**src/rtl/window_fetch_ctrl.sv**
```systemverilog
// Sequencer for the 3x3 window builder: walks every interior pixel centre,
// fetches its nine neighbours over a req/ack handshake and presents the window.
module window_fetch_ctrl #(
  parameter int IMG_W  = 640,
  parameter int IMG_H  = 480,
  parameter int ADDR_W = 20
) (
  input  logic              clk,
  input  logic              n_rst,
  input  logic              start,
  output logic              mem_req,
  output logic [ADDR_W-1:0] mem_addr,
  input  logic              mem_ack,
  input  logic [7:0]        mem_rdata,
  output logic [7:0]        pixel,
  output logic              count_enable,
  output logic              clear,
  output logic              window_valid,
  input  logic              window_ready,
  output logic [15:0]       out_x,
  output logic [15:0]       out_y,
  output logic              busy,
  output logic              done
);

  typedef enum logic [2:0] {IDLE, CLEAR, REQ, LOAD, PRESENT, NEXT, DONE} state_t;

  state_t     state;
  logic [3:0] tap;

  // Taps are row-major around the centre, so tap t sits at row t/3, column t%3.
  function automatic logic [ADDR_W-1:0] tap_addr(input logic [15:0] x, input logic [15:0] y,
                                                 input logic [3:0] t);
    logic [ADDR_W-1:0] r;
    logic [ADDR_W-1:0] c;
    case (t)
      4'd0, 4'd1, 4'd2: r = '0;
      4'd3, 4'd4, 4'd5: r = ADDR_W'(1);
      default:          r = ADDR_W'(2);
    endcase
    case (t)
      4'd0, 4'd3, 4'd6: c = '0;
      4'd1, 4'd4, 4'd7: c = ADDR_W'(1);
      default:          c = ADDR_W'(2);
    endcase
    return (ADDR_W'(y) + r - ADDR_W'(1)) * ADDR_W'(IMG_W) + ADDR_W'(x) + c - ADDR_W'(1);
  endfunction

  always_ff @(posedge clk or negedge n_rst) begin
    if (!n_rst) begin
      state        <= IDLE;
      tap          <= '0;
      mem_req      <= 1'b0;
      mem_addr     <= '0;
      pixel        <= '0;
      count_enable <= 1'b0;
      clear        <= 1'b0;
      window_valid <= 1'b0;
      out_x        <= '0;
      out_y        <= '0;
      busy         <= 1'b0;
      done         <= 1'b0;
    end else begin
      clear        <= 1'b0;
      count_enable <= 1'b0;
      done         <= 1'b0;
      case (state)
        IDLE: begin
          if (start) begin
            out_x <= 16'd1;
            out_y <= 16'd1;
            tap   <= '0;
            clear <= 1'b1;
            busy  <= 1'b1;
            state <= CLEAR;
          end
        end
        CLEAR: begin
          mem_req  <= 1'b1;
          mem_addr <= tap_addr(out_x, out_y, 4'd0);
          state    <= REQ;
        end
        REQ: begin
          if (mem_ack) begin
            pixel        <= mem_rdata;
            mem_req      <= 1'b0;
            count_enable <= 1'b1;
            state        <= LOAD;
          end
        end
        LOAD: begin
          if (tap == 4'd8) begin
            window_valid <= 1'b1;
            state        <= PRESENT;
          end else begin
            tap      <= tap + 4'd1;
            mem_req  <= 1'b1;
            mem_addr <= tap_addr(out_x, out_y, tap + 4'd1);
            state    <= REQ;
          end
        end
        PRESENT: begin
          if (window_ready) begin
            window_valid <= 1'b0;
            state        <= NEXT;
          end
        end
        NEXT: begin
          if (out_x < 16'(IMG_W - 2)) begin
            out_x <= out_x + 16'd1;
          end else begin
            out_x <= 16'd1;
            out_y <= out_y + 16'd1;
          end
          // The coordinates are advanced even after the last window; DONE freezes them.
          if (out_x == 16'(IMG_W - 2) && out_y == 16'(IMG_H - 2)) begin
            done  <= 1'b1;
            state <= DONE;
          end else begin
            tap   <= '0;
            clear <= 1'b1;
            state <= CLEAR;
          end
        end
        DONE: begin
          busy  <= 1'b0;
          state <= IDLE;
        end
        default: begin
          mem_req      <= 1'b0;
          window_valid <= 1'b0;
          busy         <= 1'b0;
          state        <= IDLE;
        end
      endcase
    end
  end

endmodule

```
**config.mk**
```make
export PLATFORM = asap7
export DESIGN_NAME = window_fetch_ctrl
export DESIGN_NICKNAME = d
export VERILOG_FILES = /design/src/rtl/window_fetch_ctrl.sv
export SDC_FILE = /design/constraint.sdc
export NUM_CORES = 1
export LEC_CHECK = 0
export BUFFER_PORTS_ARGS = -buffer_cell BUFx3_ASAP7_75t_R
export CAP_MARGIN = 20
export CORE_UTILIZATION = 60
export CORNER = BC
export DETAILED_ROUTE_END_ITERATION = 10
export GPL_TIMING_DRIVEN = 0
export MAX_ROUTING_LAYER = M5
export PLACE_DENSITY = 0.82
export SYNTH_ARGS = -nofsm -noshare
export SYNTH_HDL_FRONTEND = slang
export SYNTH_SLANG_ARGS = --single-unit
```
**constraint.sdc**
```tcl
# times in ps, capacitances in fF
create_clock -name clk -period 730 [get_ports clk]
set_clock_uncertainty 10 [all_clocks]
set_input_delay 36.5 -clock clk [delete_from_list [all_inputs] [get_ports clk]]
set_output_delay 36.5 -clock clk [all_outputs]
set_load 10 [all_outputs]
```
==> impl_summary.txt, run 1 <==
----------------------------------------------------
[Run status]
  Result of the run ... complete, but fails checks
  Violated checks ... hold timing

[Timing]
  Total of endpoints with negative setup slack in the final report ... 0
  Min Clock Period, post-route ... 670 ps
  Worst Tran Pin Value ... 181 ps
  Max-slew headroom ... 43.4%
  Max-slew violations ... 0
  Fraction of the cycle the final worst path needs ... 91.7%
  Tightest hold margin ... -3.66 ps
  Total Neg Setup Slack ... 0 ps
  Max Freq ... 1490 MHz
  RSZ-0062 raised after global routing ... false
  Number of hold violations in the final report ... 18

[Routing]
  Number of DRC violations after detailed-routing iteration 0 ... 251
  Initial DRT Pass Iterations ... 4
  Number of antenna-violating nets in the routed design ... 0
  Number of vias after detailed routing ... 8681
  Routed vias/inst ... 7.31
  DR DRC count ... 0
  Per-cell routed wire length ... 1.97 µm
  Overall routed net length ... 2.34 mm

[Run]
  Maximum Capacitance Violations ... 0

[Finish]
  Share of final-layout standard cells stronger than drive strength 1 ... 41.5%
  N_diodes ... 0
  Area grow syn2layout ... 13.6%
  Final nets ... 1110

[Logic synthesis]
  Library cell with the largest summed area after synthesis ... DFFASRHQNx1_ASAP7_75t_R
  Largest cells by area after synthesis ... DFFASRHQNx1_ASAP7_75t_R, XNOR2x2_ASAP7_75t_R, AO21x1_ASAP7_75t_R
  Synth top cells by count ... XNOR2x2_ASAP7_75t_R, INVx1_ASAP7_75t_R, AO21x1_ASAP7_75t_R, DFFASRHQNx1_ASAP7_75t_R, BUFx2_ASAP7_75t_R
  Number of different library cells in the post-synthesis netlist ... 45
  Post-synthesis cell area ... 113 µm²
  Total of flip-flops plus latches after synthesis ... 67
  Ys Warns ... 1
  Primary flip-flop cell chosen by synthesis mapping ... DFFASRHQNx1_ASAP7_75t_R
  Cell count after synthesis ... 914
  Area share of the leading cell type in the synthesized netlist ... 22.6%
  Synth async-reset ratio ... 100%
  Share of synthesized area occupied by flip-flops and latches ... 22.6%
  Mapped Avg Cell Area ... 0.123 µm²
  Most repeated cell in the gate-level netlist after synthesis ... XNOR2x2_ASAP7_75t_R

[Clocking]
  Clk Tree Root Cell ... BUFx4_ASAP7_75t_R
  Post-CTS setup-driven buffer insertion count ... 0
  Hold bufs inserted after CTS ... 9
  Source-to-sink clock delay at the later pin of the worst-skew pair ... 48 ps
  CTS Sinks ... 67
  Worst-case clock buffer depth ... 2
  Total CTS buffers ... 9
  CTS tree ... done
  H-Tree Depth ... 3
  Clock-pin slew on the worst setup and hold paths ... 17 ps
  Cells resized by post-CTS repair ... 0

[GRT]
  Via count of the first global-routing pass ... 7752
  Final global-route overflow total ... 0
  Overall fraction of global-route tracks in use ... 15.0%
  Wire length of the first global-routing pass ... 3.73 mm
  Largest net degree at the start of global routing ... 68

[Floorplanning]
  Die extent in x ... 15.7 µm
  Die area ... 246 µm²
  Core area ... 184 µm²
  Effective utilization at floorplan ... 61.0%
  Die Y ... 15.7 µm
  Floorplan row count ... 50
  Top-level I/O count ... 79

[Setup path]
  Data required time at the worst endpoint ... 763 ps
  Critical Setup Path Class ... reg2reg
  Critical Path End Type ... flop
  Setup slack on the worst flop-to-flop path ... 60 ps
  Crit start category ... flop
  Max Fanout on Critical Path ... 10
  Data arrival time of the critical path ... 702 ps

[Min path]
  Worst Hold Class ... in2async

[Placed design]
  Quantity of I/O buffers inserted on ports ... 72
  Sum of net half-perimeters after detailed placement ... 1.86 mm
  Final weighted congestion in routability-driven placement ... 0.624

----------------------------------------------------
-- sequential cells by signal, summed over array words and instances, names as in the netlist --
signal	flops
window_valid	1
out_y	16
mem_req	1
out_x	10
pixel	8
done	1
tap	4
busy	1
count_enable	1
clear	1
mem_addr	20
state	3
-- worst max-delay path, cell delays in order, from the launching register on --
cell and delay (ps):
DFFASRHQNx1_ASAP7_75t_R 55, BUFx2_ASAP7_75t_R 30, NOR2x1_ASAP7_75t_R 20, OAI22x1_ASAP7_75t_R 16
AOI211x1_ASAP7_75t_R 37, NAND2x1_ASAP7_75t_R 25, FAx1_ASAP7_75t_R 39, INVx1_ASAP7_75t_R 22
XNOR2x2_ASAP7_75t_R 31, XNOR2x2_ASAP7_75t_R 23, AND2x2_ASAP7_75t_R 16, FAx1_ASAP7_75t_R 22
AND2x2_ASAP7_75t_R 24, AO21x1_ASAP7_75t_R 18, OAI21x1_ASAP7_75t_R 12, FAx1_ASAP7_75t_R 76
INVx1_ASAP7_75t_R 31, FAx1_ASAP7_75t_R 34, INVx1_ASAP7_75t_R 20, NOR3x1_ASAP7_75t_R 12
AOI21x1_ASAP7_75t_R 8, OR3x1_ASAP7_75t_R 26, OA33x2_ASAP7_75t_R 29, OA211x2_ASAP7_75t_R 26
-- layout by cell type (no fill, tap or decap), types with 7 or more instances in the layout --
master and n:
DFFASRHQNx1_ASAP7_75t_R 67, OA21x2_ASAP7_75t_R 43, NOR2x1_ASAP7_75t_R 50, AO21x1_ASAP7_75t_R 76, OR3x1_ASAP7_75t_R 35, AND4x1_ASAP7_75t_R 24
NAND2x1_ASAP7_75t_R 47, OR2x2_ASAP7_75t_R 29, MAJx2_ASAP7_75t_R 13, AO221x1_ASAP7_75t_R 11, TIEHIx1_ASAP7_75t_R 67, OA211x2_ASAP7_75t_R 23
XNOR2x2_ASAP7_75t_R 99, FAx1_ASAP7_75t_R 14, OR4x1_ASAP7_75t_R 20, AND3x1_ASAP7_75t_R 38, BUFx3_ASAP7_75t_R 73, INVx1_ASAP7_75t_R 92
XOR2x2_ASAP7_75t_R 9, AOI21x1_ASAP7_75t_R 18, OAI21x1_ASAP7_75t_R 26, BUFx2_ASAP7_75t_R 71, BUFx4_ASAP7_75t_R 9, OA22x2_ASAP7_75t_R 7
AND2x2_ASAP7_75t_R 52
-- per-stage QoR --
step / hold WS [ps] / cell area [µm²] / instances / worst slack [ps] / utilization (%)
floorplan: 9.60 / 116 / 985 / 113 / -
global placement: 28.4 / 125 / 1157 / 71.4 / 67.7
detailed placement: 28.6 / 125 / 1157 / 66.2 / 67.7
CTS: 0.0974 / 127 / 1182 / 62.2 / 69.1
global route: 0.217 / 128 / 1188 / 28.6 / 69.3
finish: -3.66 / 128 / 1188 / 60.4 / 69.3
-- per-layer routing --
layer,wire [µm],GRT usage [%]
M7,0,-
M3,1180,23.8
M4,247,2.37
M6,0,-
M5,40,1.90
M2,877,27.6
-- kinds of logic after synthesis --
kind of cell	synth area share, %
XOR/XNOR	15.9
other	0.0777
AND/OR/NAND/NOR	26.4
AO/OA/AOI/OAI	23.4
buffers and inverters	7.59
flip-flops	22.6
adder cells (fa/ha/maj)	4.06
-- final timing paths --
path / from / to / cells past startpoint
worst max-delay path: tap[2] / mem_addr[19] / 23
worst min-delay path: n_rst / out_x[7] / 1
worst max register to register: tap[2] / mem_addr[19] / 23
worst min register to register: mem_addr[11] / mem_addr[11] / 1
max in group asynchronous: n_rst / mem_addr[13] / 1
min in group clk: mem_rdata[2] / pixel[2] / 3
-- cell type report --
class | count | area, µm²
Multi-Input combinational cell | 692 | 78.5
Fill cell | 1048 | 56.6
Sequential cell | 67 | 25.4
Timing Repair Buffer | 87 | 7.39
Buffer | 58 | 4.32
Inverter | 95 | 4.23
Tie cell | 73 | 3.19
Tap cell | 100 | 2.92
Clock buffer | 12 | 1.56
Clock inverter | 4 | 0.350
Power of run 1 is left out: the tool's default activity adds up to more than one toggle a clock period on the data nets, which glitch-free logic cannot reach.
==> run 2, diff against run 1 <==
--- a/config.mk
+++ b/config.mk
@@ -7,12 +7,14 @@
 export LEC_CHECK = 0
 export BUFFER_PORTS_ARGS = -buffer_cell BUFx3_ASAP7_75t_R
 export CAP_MARGIN = 20
-export CORE_UTILIZATION = 60
+export CELL_PAD_IN_SITES_DETAIL_PLACEMENT = 0
+export CELL_PAD_IN_SITES_GLOBAL_PLACEMENT = 1
+export CORE_UTILIZATION = 48
 export CORNER = BC
 export DETAILED_ROUTE_END_ITERATION = 10
 export GPL_TIMING_DRIVEN = 0
 export MAX_ROUTING_LAYER = M5
-export PLACE_DENSITY = 0.82
+export PLACE_DENSITY_LB_ADDON = 0.1
 export SYNTH_ARGS = -nofsm -noshare
 export SYNTH_HDL_FRONTEND = slang
 export SYNTH_SLANG_ARGS = --single-unit
==> run 2 against run 1 <==
The run now ends clean. Critical path depth unchanged. Core utilization decreased by 14 points. Non-clock buffer count increased by 2. Hold slack improved by 10 ps. Setup slack got worse by 1.9 ps. Routed wire length increased by 7.2%. Clock-buffer cell count unchanged. Cell area increased by 0.39%. Largest cell class unchanged.
==> impl_summary.txt, run 2 (same netlist as run 1, synthesis figures left out) <==
----------------------------------------------------
[Finish]
  Max reg flops ... 20 (unchanged)
  Share of final-layout standard cells stronger than drive strength 1 ... 41.6% (was 41.5%)
  Filler cell count ... 1373 (was 1048)
  Area of all placed cells without fillers ... 128 µm² (about the same)
  Area grow syn2layout ... 14.1% (was 13.6%)
  Top reg by flops ... mem_addr (unchanged)
  Final nets ... 1112 (was 1110)
  Most common cell after layout, fill and taps aside ... XNOR2x2_ASAP7_75t_R (unchanged)
  Highest-count cells in the layout ignoring fill and taps ... XNOR2x2_ASAP7_75t_R, INVx1_ASAP7_75t_R, AO21x1_ASAP7_75t_R (unchanged)
  N_diodes ... 0 (unchanged)
  Largest registers ... mem_addr (20), out_y (16), out_x (10) (unchanged)

[Clocking]
  CTS Sinks ... 67 (unchanged)
  Cells resized by post-CTS repair ... 0 (unchanged)
  CTS tree ... done (unchanged)
  Clock-pin slew on the worst setup and hold paths ... 18 ps (was 17 ps)
  Total CTS buffers ... 9 (unchanged)
  H-Tree Depth ... 3 (unchanged)
  Source-to-sink clock delay at the later pin of the worst-skew pair ... 49 ps (was 48 ps)
  Worst-case clock buffer depth ... 2 (unchanged)
  Hold bufs inserted after CTS ... 16 (was 9)
  Post-CTS setup-driven buffer insertion count ... 0 (unchanged)
  Clk Tree Root Cell ... BUFx4_ASAP7_75t_R (unchanged)

[Routing]
  Number of vias after detailed routing ... 8733 (was 8681)
  Routed vias/inst ... 7.27 (was 7.31)
  DR DRC count ... 0 (unchanged)
  Number of antenna-violating nets in the routed design ... 0 (unchanged)
  Per-cell routed wire length ... 2.09 µm (was 1.97 µm)
  Number of DRC violations after detailed-routing iteration 0 ... 142 (was 251)
  Overall routed net length ... 2.51 mm (was 2.34 mm)
  Initial DRT Pass Iterations ... 4 (unchanged)

[Placed design]
  Final weighted congestion in routability-driven placement ... 0.625 (was 0.624)
  Pre-CTS setup slack ... 61.2 ps (was 66.2 ps)
  Sum of net half-perimeters after detailed placement ... 2.00 mm (was 1.86 mm)
  Quantity of I/O buffers inserted on ports ... 72 (unchanged)
  Total placed instance area ... 125 µm² (about the same)

[Setup path]
  Critical Setup Path Class ... reg2reg (unchanged)
  Critical Path End Type ... flop (unchanged)
  Crit start category ... flop (unchanged)
  Max Fanout on Critical Path ... 10 (unchanged)
  Biggest cell delay along the critical path ... 79 ps (was 76 ps)
  Most frequent cell on the critical path ... FAx1_ASAP7_75t_R (unchanged)
  CP max stage cell ... FAx1_ASAP7_75t_R (unchanged)
  CP Buf/Inv Count ... 4 (unchanged)
  Data required time at the worst endpoint ... 764 ps (was 763 ps)
  Cell-by-cell listing of the critical path ... BUFx2 -> NOR2x1 -> OAI22x1 -> AOI211x1 -> NAND2x1 -> FAx1 -> INVx1 -> XNOR2x2 -> XNOR2x2 -> AND2x2 -> FAx1 -> AND2x2 -> AO21x1 -> OAI21x1 -> FAx1 -> INVx1 -> FAx1 -> INVx1 -> NOR3x1 -> AOI21x1 -> OR3x1 -> OA33x2 -> OA211x2 (unchanged)
  Dominant delay contributor by cell family on the critical path ... adder cells (unchanged)
  Data arrival time of the critical path ... 706 ps (was 702 ps)

[Timing]
  Max Freq ... 1490 MHz (about the same)
  Worst path setup slack after routing ... 58.5 ps (was 60.4 ps)
  Total of endpoints with negative setup slack in the final report ... 0 (unchanged)
  Tightest hold margin ... 6.61 ps (was -3.66 ps)
  RSZ-0062 raised after global routing ... false (unchanged)
  Fraction of the cycle the final worst path needs ... 92.0% (was 91.7%)
  Max-slew headroom ... 44.9% (was 43.4%)
  Number of hold violations in the final report ... 0 (was 18)
  Total Neg Setup Slack ... 0 ps (unchanged)
  Max-slew violations ... 0 (unchanged)
  Min Clock Period, post-route ... 671 ps (was 670 ps)
  Worst Tran Pin Value ... 176 ps (was 181 ps)

[GRT]
  Largest net degree at the start of global routing ... 68 (unchanged)
  Via count of the first global-routing pass ... 7808 (was 7752)
  Final global-route overflow total ... 0 (unchanged)
  Overall fraction of global-route tracks in use ... 13.1% (was 15.0%)
  Wire length of the first global-routing pass ... 3.97 mm (was 3.73 mm)

[Floorplanning]
  Effective utilization at floorplan ... 48.7% (was 61.0%)
  Die area ... 300 µm² (was 246 µm²)
  Floorplan row count ... 56 (was 50)
  Die extent in x ... 17.3 µm (was 15.7 µm)
  Core area ... 231 µm² (was 184 µm²)
  Top-level I/O count ... 79 (unchanged)
  Die Y ... 17.3 µm (was 15.7 µm)

[Min path]
  Worst Hold Class ... in2async (unchanged)

[Run status]
  Result of the run ... finished clean (was complete, but fails checks)

[Run]
  Maximum Capacitance Violations ... 0 (unchanged)

----------------------------------------------------
## run 2: changes by cell type in the layout (fill, tap and decap cells not counted)
cell               previous run  this run
BUFx2_ASAP7_75t_R            71        73
INVx3_ASAP7_75t_R             1         2
INVx4_ASAP7_75t_R             3         1
INVx5_ASAP7_75t_R             1         2
## run 2: layout make-up
type                    count  area [µm²]  area share, %
plain buffers              58        4.32           3.36
well taps                 112        3.27           2.54
multi-input cells         692        78.5           61.2
repair buffers             89        7.54           5.87
clock inverters             4       0.350          0.273
clock buffers              12        1.56           1.22
flip-flops and latches     67        25.4           19.8
tie cells                  73        3.19           2.49
inverters                  95        4.23           3.29
## run 2: final timing paths
check	from	end	slack [ps]	cells after the start
min in group clk	window_ready	state[0]	8	4
max in group asynchronous	n_rst	mem_addr[18]	659	2
min	n_rst	out_x[5]	7	2
max	tap[2]	mem_addr[19]	59	23
max reg2reg	tap[2]	mem_addr[19]	59	23
min reg2reg	mem_addr[11]	mem_addr[11]	29	1
## run 2: per-stage QoR
| stage | instances | utilization [%] |
|---|---|---|
| finish | 1202 | 55.5 |
| global route | 1202 | 55.5 |
| CTS | 1201 | 55.5 |
| detailed placement | 1169 | 54.2 |
| global placement | 1169 | 54.2 |
| floorplan | 985 | - |
## run 2: routing by layer
layer / vias up / wire length [µm] / global-route usage [%]
M1: 3377 / - / -
M2: 4910 / 1090 / 26.1
M3: 386 / 1200 / 19.3
M4: 60 / 174 / 2.01
M5: 0 / 50 / 1.97
M6: 0 / 0 / -
M7: - / 0 / -
Power of run 2 is left out for the same reason.
==> run 3, diff against run 2 <==
--- a/config.mk
+++ b/config.mk
@@ -9,7 +9,7 @@
 export CAP_MARGIN = 20
 export CELL_PAD_IN_SITES_DETAIL_PLACEMENT = 0
 export CELL_PAD_IN_SITES_GLOBAL_PLACEMENT = 1
-export CORE_UTILIZATION = 48
+export CORE_UTILIZATION = 44
 export CORNER = BC
 export DETAILED_ROUTE_END_ITERATION = 10
 export GPL_TIMING_DRIVEN = 0
==> constraint.sdc (replaced) <==
# times in ps, capacitances in fF
create_clock -name clk -period 550 [get_ports clk]
set_clock_uncertainty 10 [all_clocks]
set_input_delay 27.5 -clock clk [delete_from_list [all_inputs] [get_ports clk]]
set_output_delay 27.5 -clock clk [all_outputs]
set_load 10 [all_outputs]
==> run 3 against run 2 <==
Critical path depth shrank 1. Via count grew 3.4%. Global-route usage shrank 0.60 points. Clock-buffer cell count shrank 2. Hold slack lost 3.9 ps. Non-clock buffer count grew 55. Sequential cell count is the same. Fmax grew 22%. Cell count grew 4.9%. First-iteration DRC count grew 37%. Cell area grew 4.5%.
==> impl_summary.txt, run 3 (same netlist as run 1, synthesis figures left out) <==
----------------------------------------------------
[Run status]
  Result of the run ... finished clean (unchanged)

[GRT]
  Final global-route overflow total ... 0 (unchanged)
  Wire length of the first global-routing pass ... 4.05 mm (was 3.97 mm)
  Largest net degree at the start of global routing ... 68 (unchanged)
  Overall fraction of global-route tracks in use ... 12.5% (was 13.1%)
  Via count of the first global-routing pass ... 7919 (was 7808)

[Setup path]
  Critical Path End Type ... flop (unchanged)
  Max Fanout on Critical Path ... 10 (unchanged)
  CP max stage cell ... DFFASRHQNx1_ASAP7_75t_R (was FAx1_ASAP7_75t_R)
  Setup slack on the worst flop-to-flop path ... 2 ps (was 59 ps)
  Crit start category ... flop (unchanged)
  Most frequent cell on the critical path ... BUFx3_ASAP7_75t_R (was FAx1_ASAP7_75t_R)
  Cell-by-cell listing of the critical path ... BUFx3 -> NAND2x2 -> AND4x1 -> AOI211x1 -> NAND2x1 -> FAx1 -> BUFx3 -> BUFx3 -> AND2x2 -> OA21x2 -> OA33x2 -> OA211x2 -> BUFx2 -> OR2x2 -> AO32x1 -> AOI22x1 -> OA22x2 -> XNOR2x2 -> AND5x1 -> OR3x1 -> OA33x2 -> OA211x2 (was BUFx2 -> NOR2x1 -> OAI22x1 -> AOI211x1 -> NAND2x1 -> FAx1 -> INVx1 -> XNOR2x2 -> XNOR2x2 -> AND2x2 -> FAx1 -> AND2x2 -> AO21x1 -> OAI21x1 -> FAx1 -> INVx1 -> FAx1 -> INVx1 -> NOR3x1 -> AOI21x1 -> OR3x1 -> OA33x2 -> OA211x2)
  Biggest cell delay along the critical path ... 54 ps (was 79 ps)
  Data arrival time of the critical path ... 583 ps (was 706 ps)
  Critical Setup Path Class ... reg2reg (unchanged)
  Data required time at the worst endpoint ... 585 ps (was 764 ps)

[Floorplanning]
  Die Y ... 18.0 µm (was 17.3 µm)
  Floorplan row count ... 58 (was 56)
  Die extent in x ... 18.0 µm (was 17.3 µm)
  Die area ... 324 µm² (was 300 µm²)
  Core area ... 249 µm² (was 231 µm²)
  Effective utilization at floorplan ... 45.1% (was 48.7%)
  Top-level I/O count ... 79 (unchanged)

[Finish]
  Filler cell count ... 1459 (was 1373)
  Most common cell after layout, fill and taps aside ... BUFx3_ASAP7_75t_R (was XNOR2x2_ASAP7_75t_R)
  Final nets ... 1167 (was 1112)
  Area grow syn2layout ... 19.2% (was 14.1%)
  N_diodes ... 0 (unchanged)
  Top reg by flops ... mem_addr (unchanged)
  Share of final-layout standard cells stronger than drive strength 1 ... 45.4% (was 41.6%)
  Largest registers ... mem_addr (20), out_y (16), out_x (10) (unchanged)
  Highest-count cells in the layout ignoring fill and taps ... BUFx3_ASAP7_75t_R, XNOR2x2_ASAP7_75t_R, INVx1_ASAP7_75t_R (was XNOR2x2_ASAP7_75t_R, INVx1_ASAP7_75t_R, AO21x1_ASAP7_75t_R)
  Register Area ... 25.4 µm² (unchanged)
  Multi-input gate area in the final layout ... 78.9 µm² (was 78.5 µm²)
  Max reg flops ... 20 (unchanged)

[Clocking]
  Clock-pin slew on the worst setup and hold paths ... 21 ps (was 18 ps)
  Total CTS buffers ... 9 (unchanged)
  H-Tree Depth ... 3 (unchanged)
  CTS Sinks ... 67 (unchanged)
  Source-to-sink clock delay at the later pin of the worst-skew pair ... 50 ps (was 49 ps)
  Worst-case clock buffer depth ... 2 (unchanged)
  CTS tree ... done (unchanged)
  Clk Tree Root Cell ... BUFx4_ASAP7_75t_R (unchanged)

[Placed design]
  Quantity of I/O buffers inserted on ports ... 72 (unchanged)
  Sum of net half-perimeters after detailed placement ... 2.04 mm (was 2.00 mm)
  Final weighted congestion in routability-driven placement ... 0.628 (was 0.625)

[Routing]
  Number of antenna-violating nets in the routed design ... 0 (unchanged)
  Initial DRT Pass Iterations ... 4 (unchanged)
  Overall routed net length ... 2.59 mm (was 2.51 mm)
  Number of vias after detailed routing ... 9031 (was 8733)
  DR DRC count ... 0 (unchanged)
  Per-cell routed wire length ... 2.06 µm (was 2.09 µm)
  Number of DRC violations after detailed-routing iteration 0 ... 195 (was 142)
  Routed vias/inst ... 7.16 (was 7.27)

[Timing]
  Max-slew headroom ... 45.1% (was 44.9%)
  Number of hold violations in the final report ... 0 (unchanged)
  RSZ-0062 raised after global routing ... true (was false)
  Total Neg Setup Slack ... 0 ps (unchanged)
  Fraction of the cycle the final worst path needs ... 99.7% (was 92.0%)
  Total of endpoints with negative setup slack in the final report ... 0 (unchanged)
  Max Freq ... 1820 MHz (was 1490 MHz)
  Worst Tran Pin Value ... 176 ps (about the same)
  Min Clock Period, post-route ... 548 ps (was 671 ps)
  Max-slew violations ... 0 (unchanged)

[Min path]
  Worst Hold Class ... in2reg (was in2async)

[Run]
  Maximum Capacitance Violations ... 0 (unchanged)

----------------------------------------------------
[run 3: cell count changes in the layout (fill, tap and decap cells not counted), moves of 4 or more]
cell                previous run  this run
BUFx3_ASAP7_75t_R             73       118
BUFx6f_ASAP7_75t_R             1         8
INVx1_ASAP7_75t_R             92        86
INVx2_ASAP7_75t_R              2         6
[run 3: per-layer routing]
metal	GRT usage (%)	routed length, µm	part of all wire [%]	up-vias
M7	-	0	0	-
M5	1.99	60	2.3	0
M6	-	0	0	0
M2	24.9	1130	44	5075
M4	1.60	171	6.6	69
M3	18.6	1230	47	403
M1	-	-	-	3484
[run 3: area by class of cell]
type	instances	area share, %
clock buffer	10	0.858
buffer	58	3.54
inverter	95	3.24
tie	73	2.38
sequential	67	18.9
timing repair buffer	144	9.18
clock inverter	6	0.565
multi-input combinational	692	58.8
tap	116	2.52
[run 3: stage by stage]
step,utilization (%),std cells,cell area [µm²],setup WS (ps),hold slack [ps]
2_1_floorplan,-,985,116,-53.6,0.597
3_3_place_gp,50.3,1173,125,-108,28.2
3_5_place_dp,50.3,1173,125,-106,28.6
4_1_cts,53.1,1244,132,-2.87,0.182
5_1_grt,53.8,1261,134,-12.6,0.272
6_report,53.8,1261,134,1.82,2.76
[run 3: path summary, 6_finish.rpt]
kind / from / end / cells past startpoint
worst min-delay path: mem_rdata[4] / pixel[4] / 4
worst max-delay path: tap[1] / mem_addr[19] / 22
min in group asynchronous: n_rst / out_x[5] / 3
worst min register to register: mem_addr[9] / mem_addr[9] / 1
worst max register to register: tap[1] / mem_addr[19] / 22
max in group asynchronous: n_rst / mem_addr[11] / 3
[run 3: what timing repair did]
action                                 4_1_cts  5_1_grt
gates resized for setup                     18        9
endpoints found under the hold margin       37        2
hold buffers                                25        2
setup endpoints to repair                    6        5
pin swaps                                   23       27
setup buffers                               30       15
[run 3: worst max-delay path: cells and delay by family, from the launching register on]
family / cells / cell delay, ps
AO/OA/AOI/OAI: 9 / 198
XOR/XNOR: 1 / 35
adder cells (fa/ha/maj): 1 / 20
buffers and inverters: 4 / 85
flip-flops: 1 / 54
AND/OR/NAND/NOR: 7 / 137
Power of run 3 is left out for the same reason.
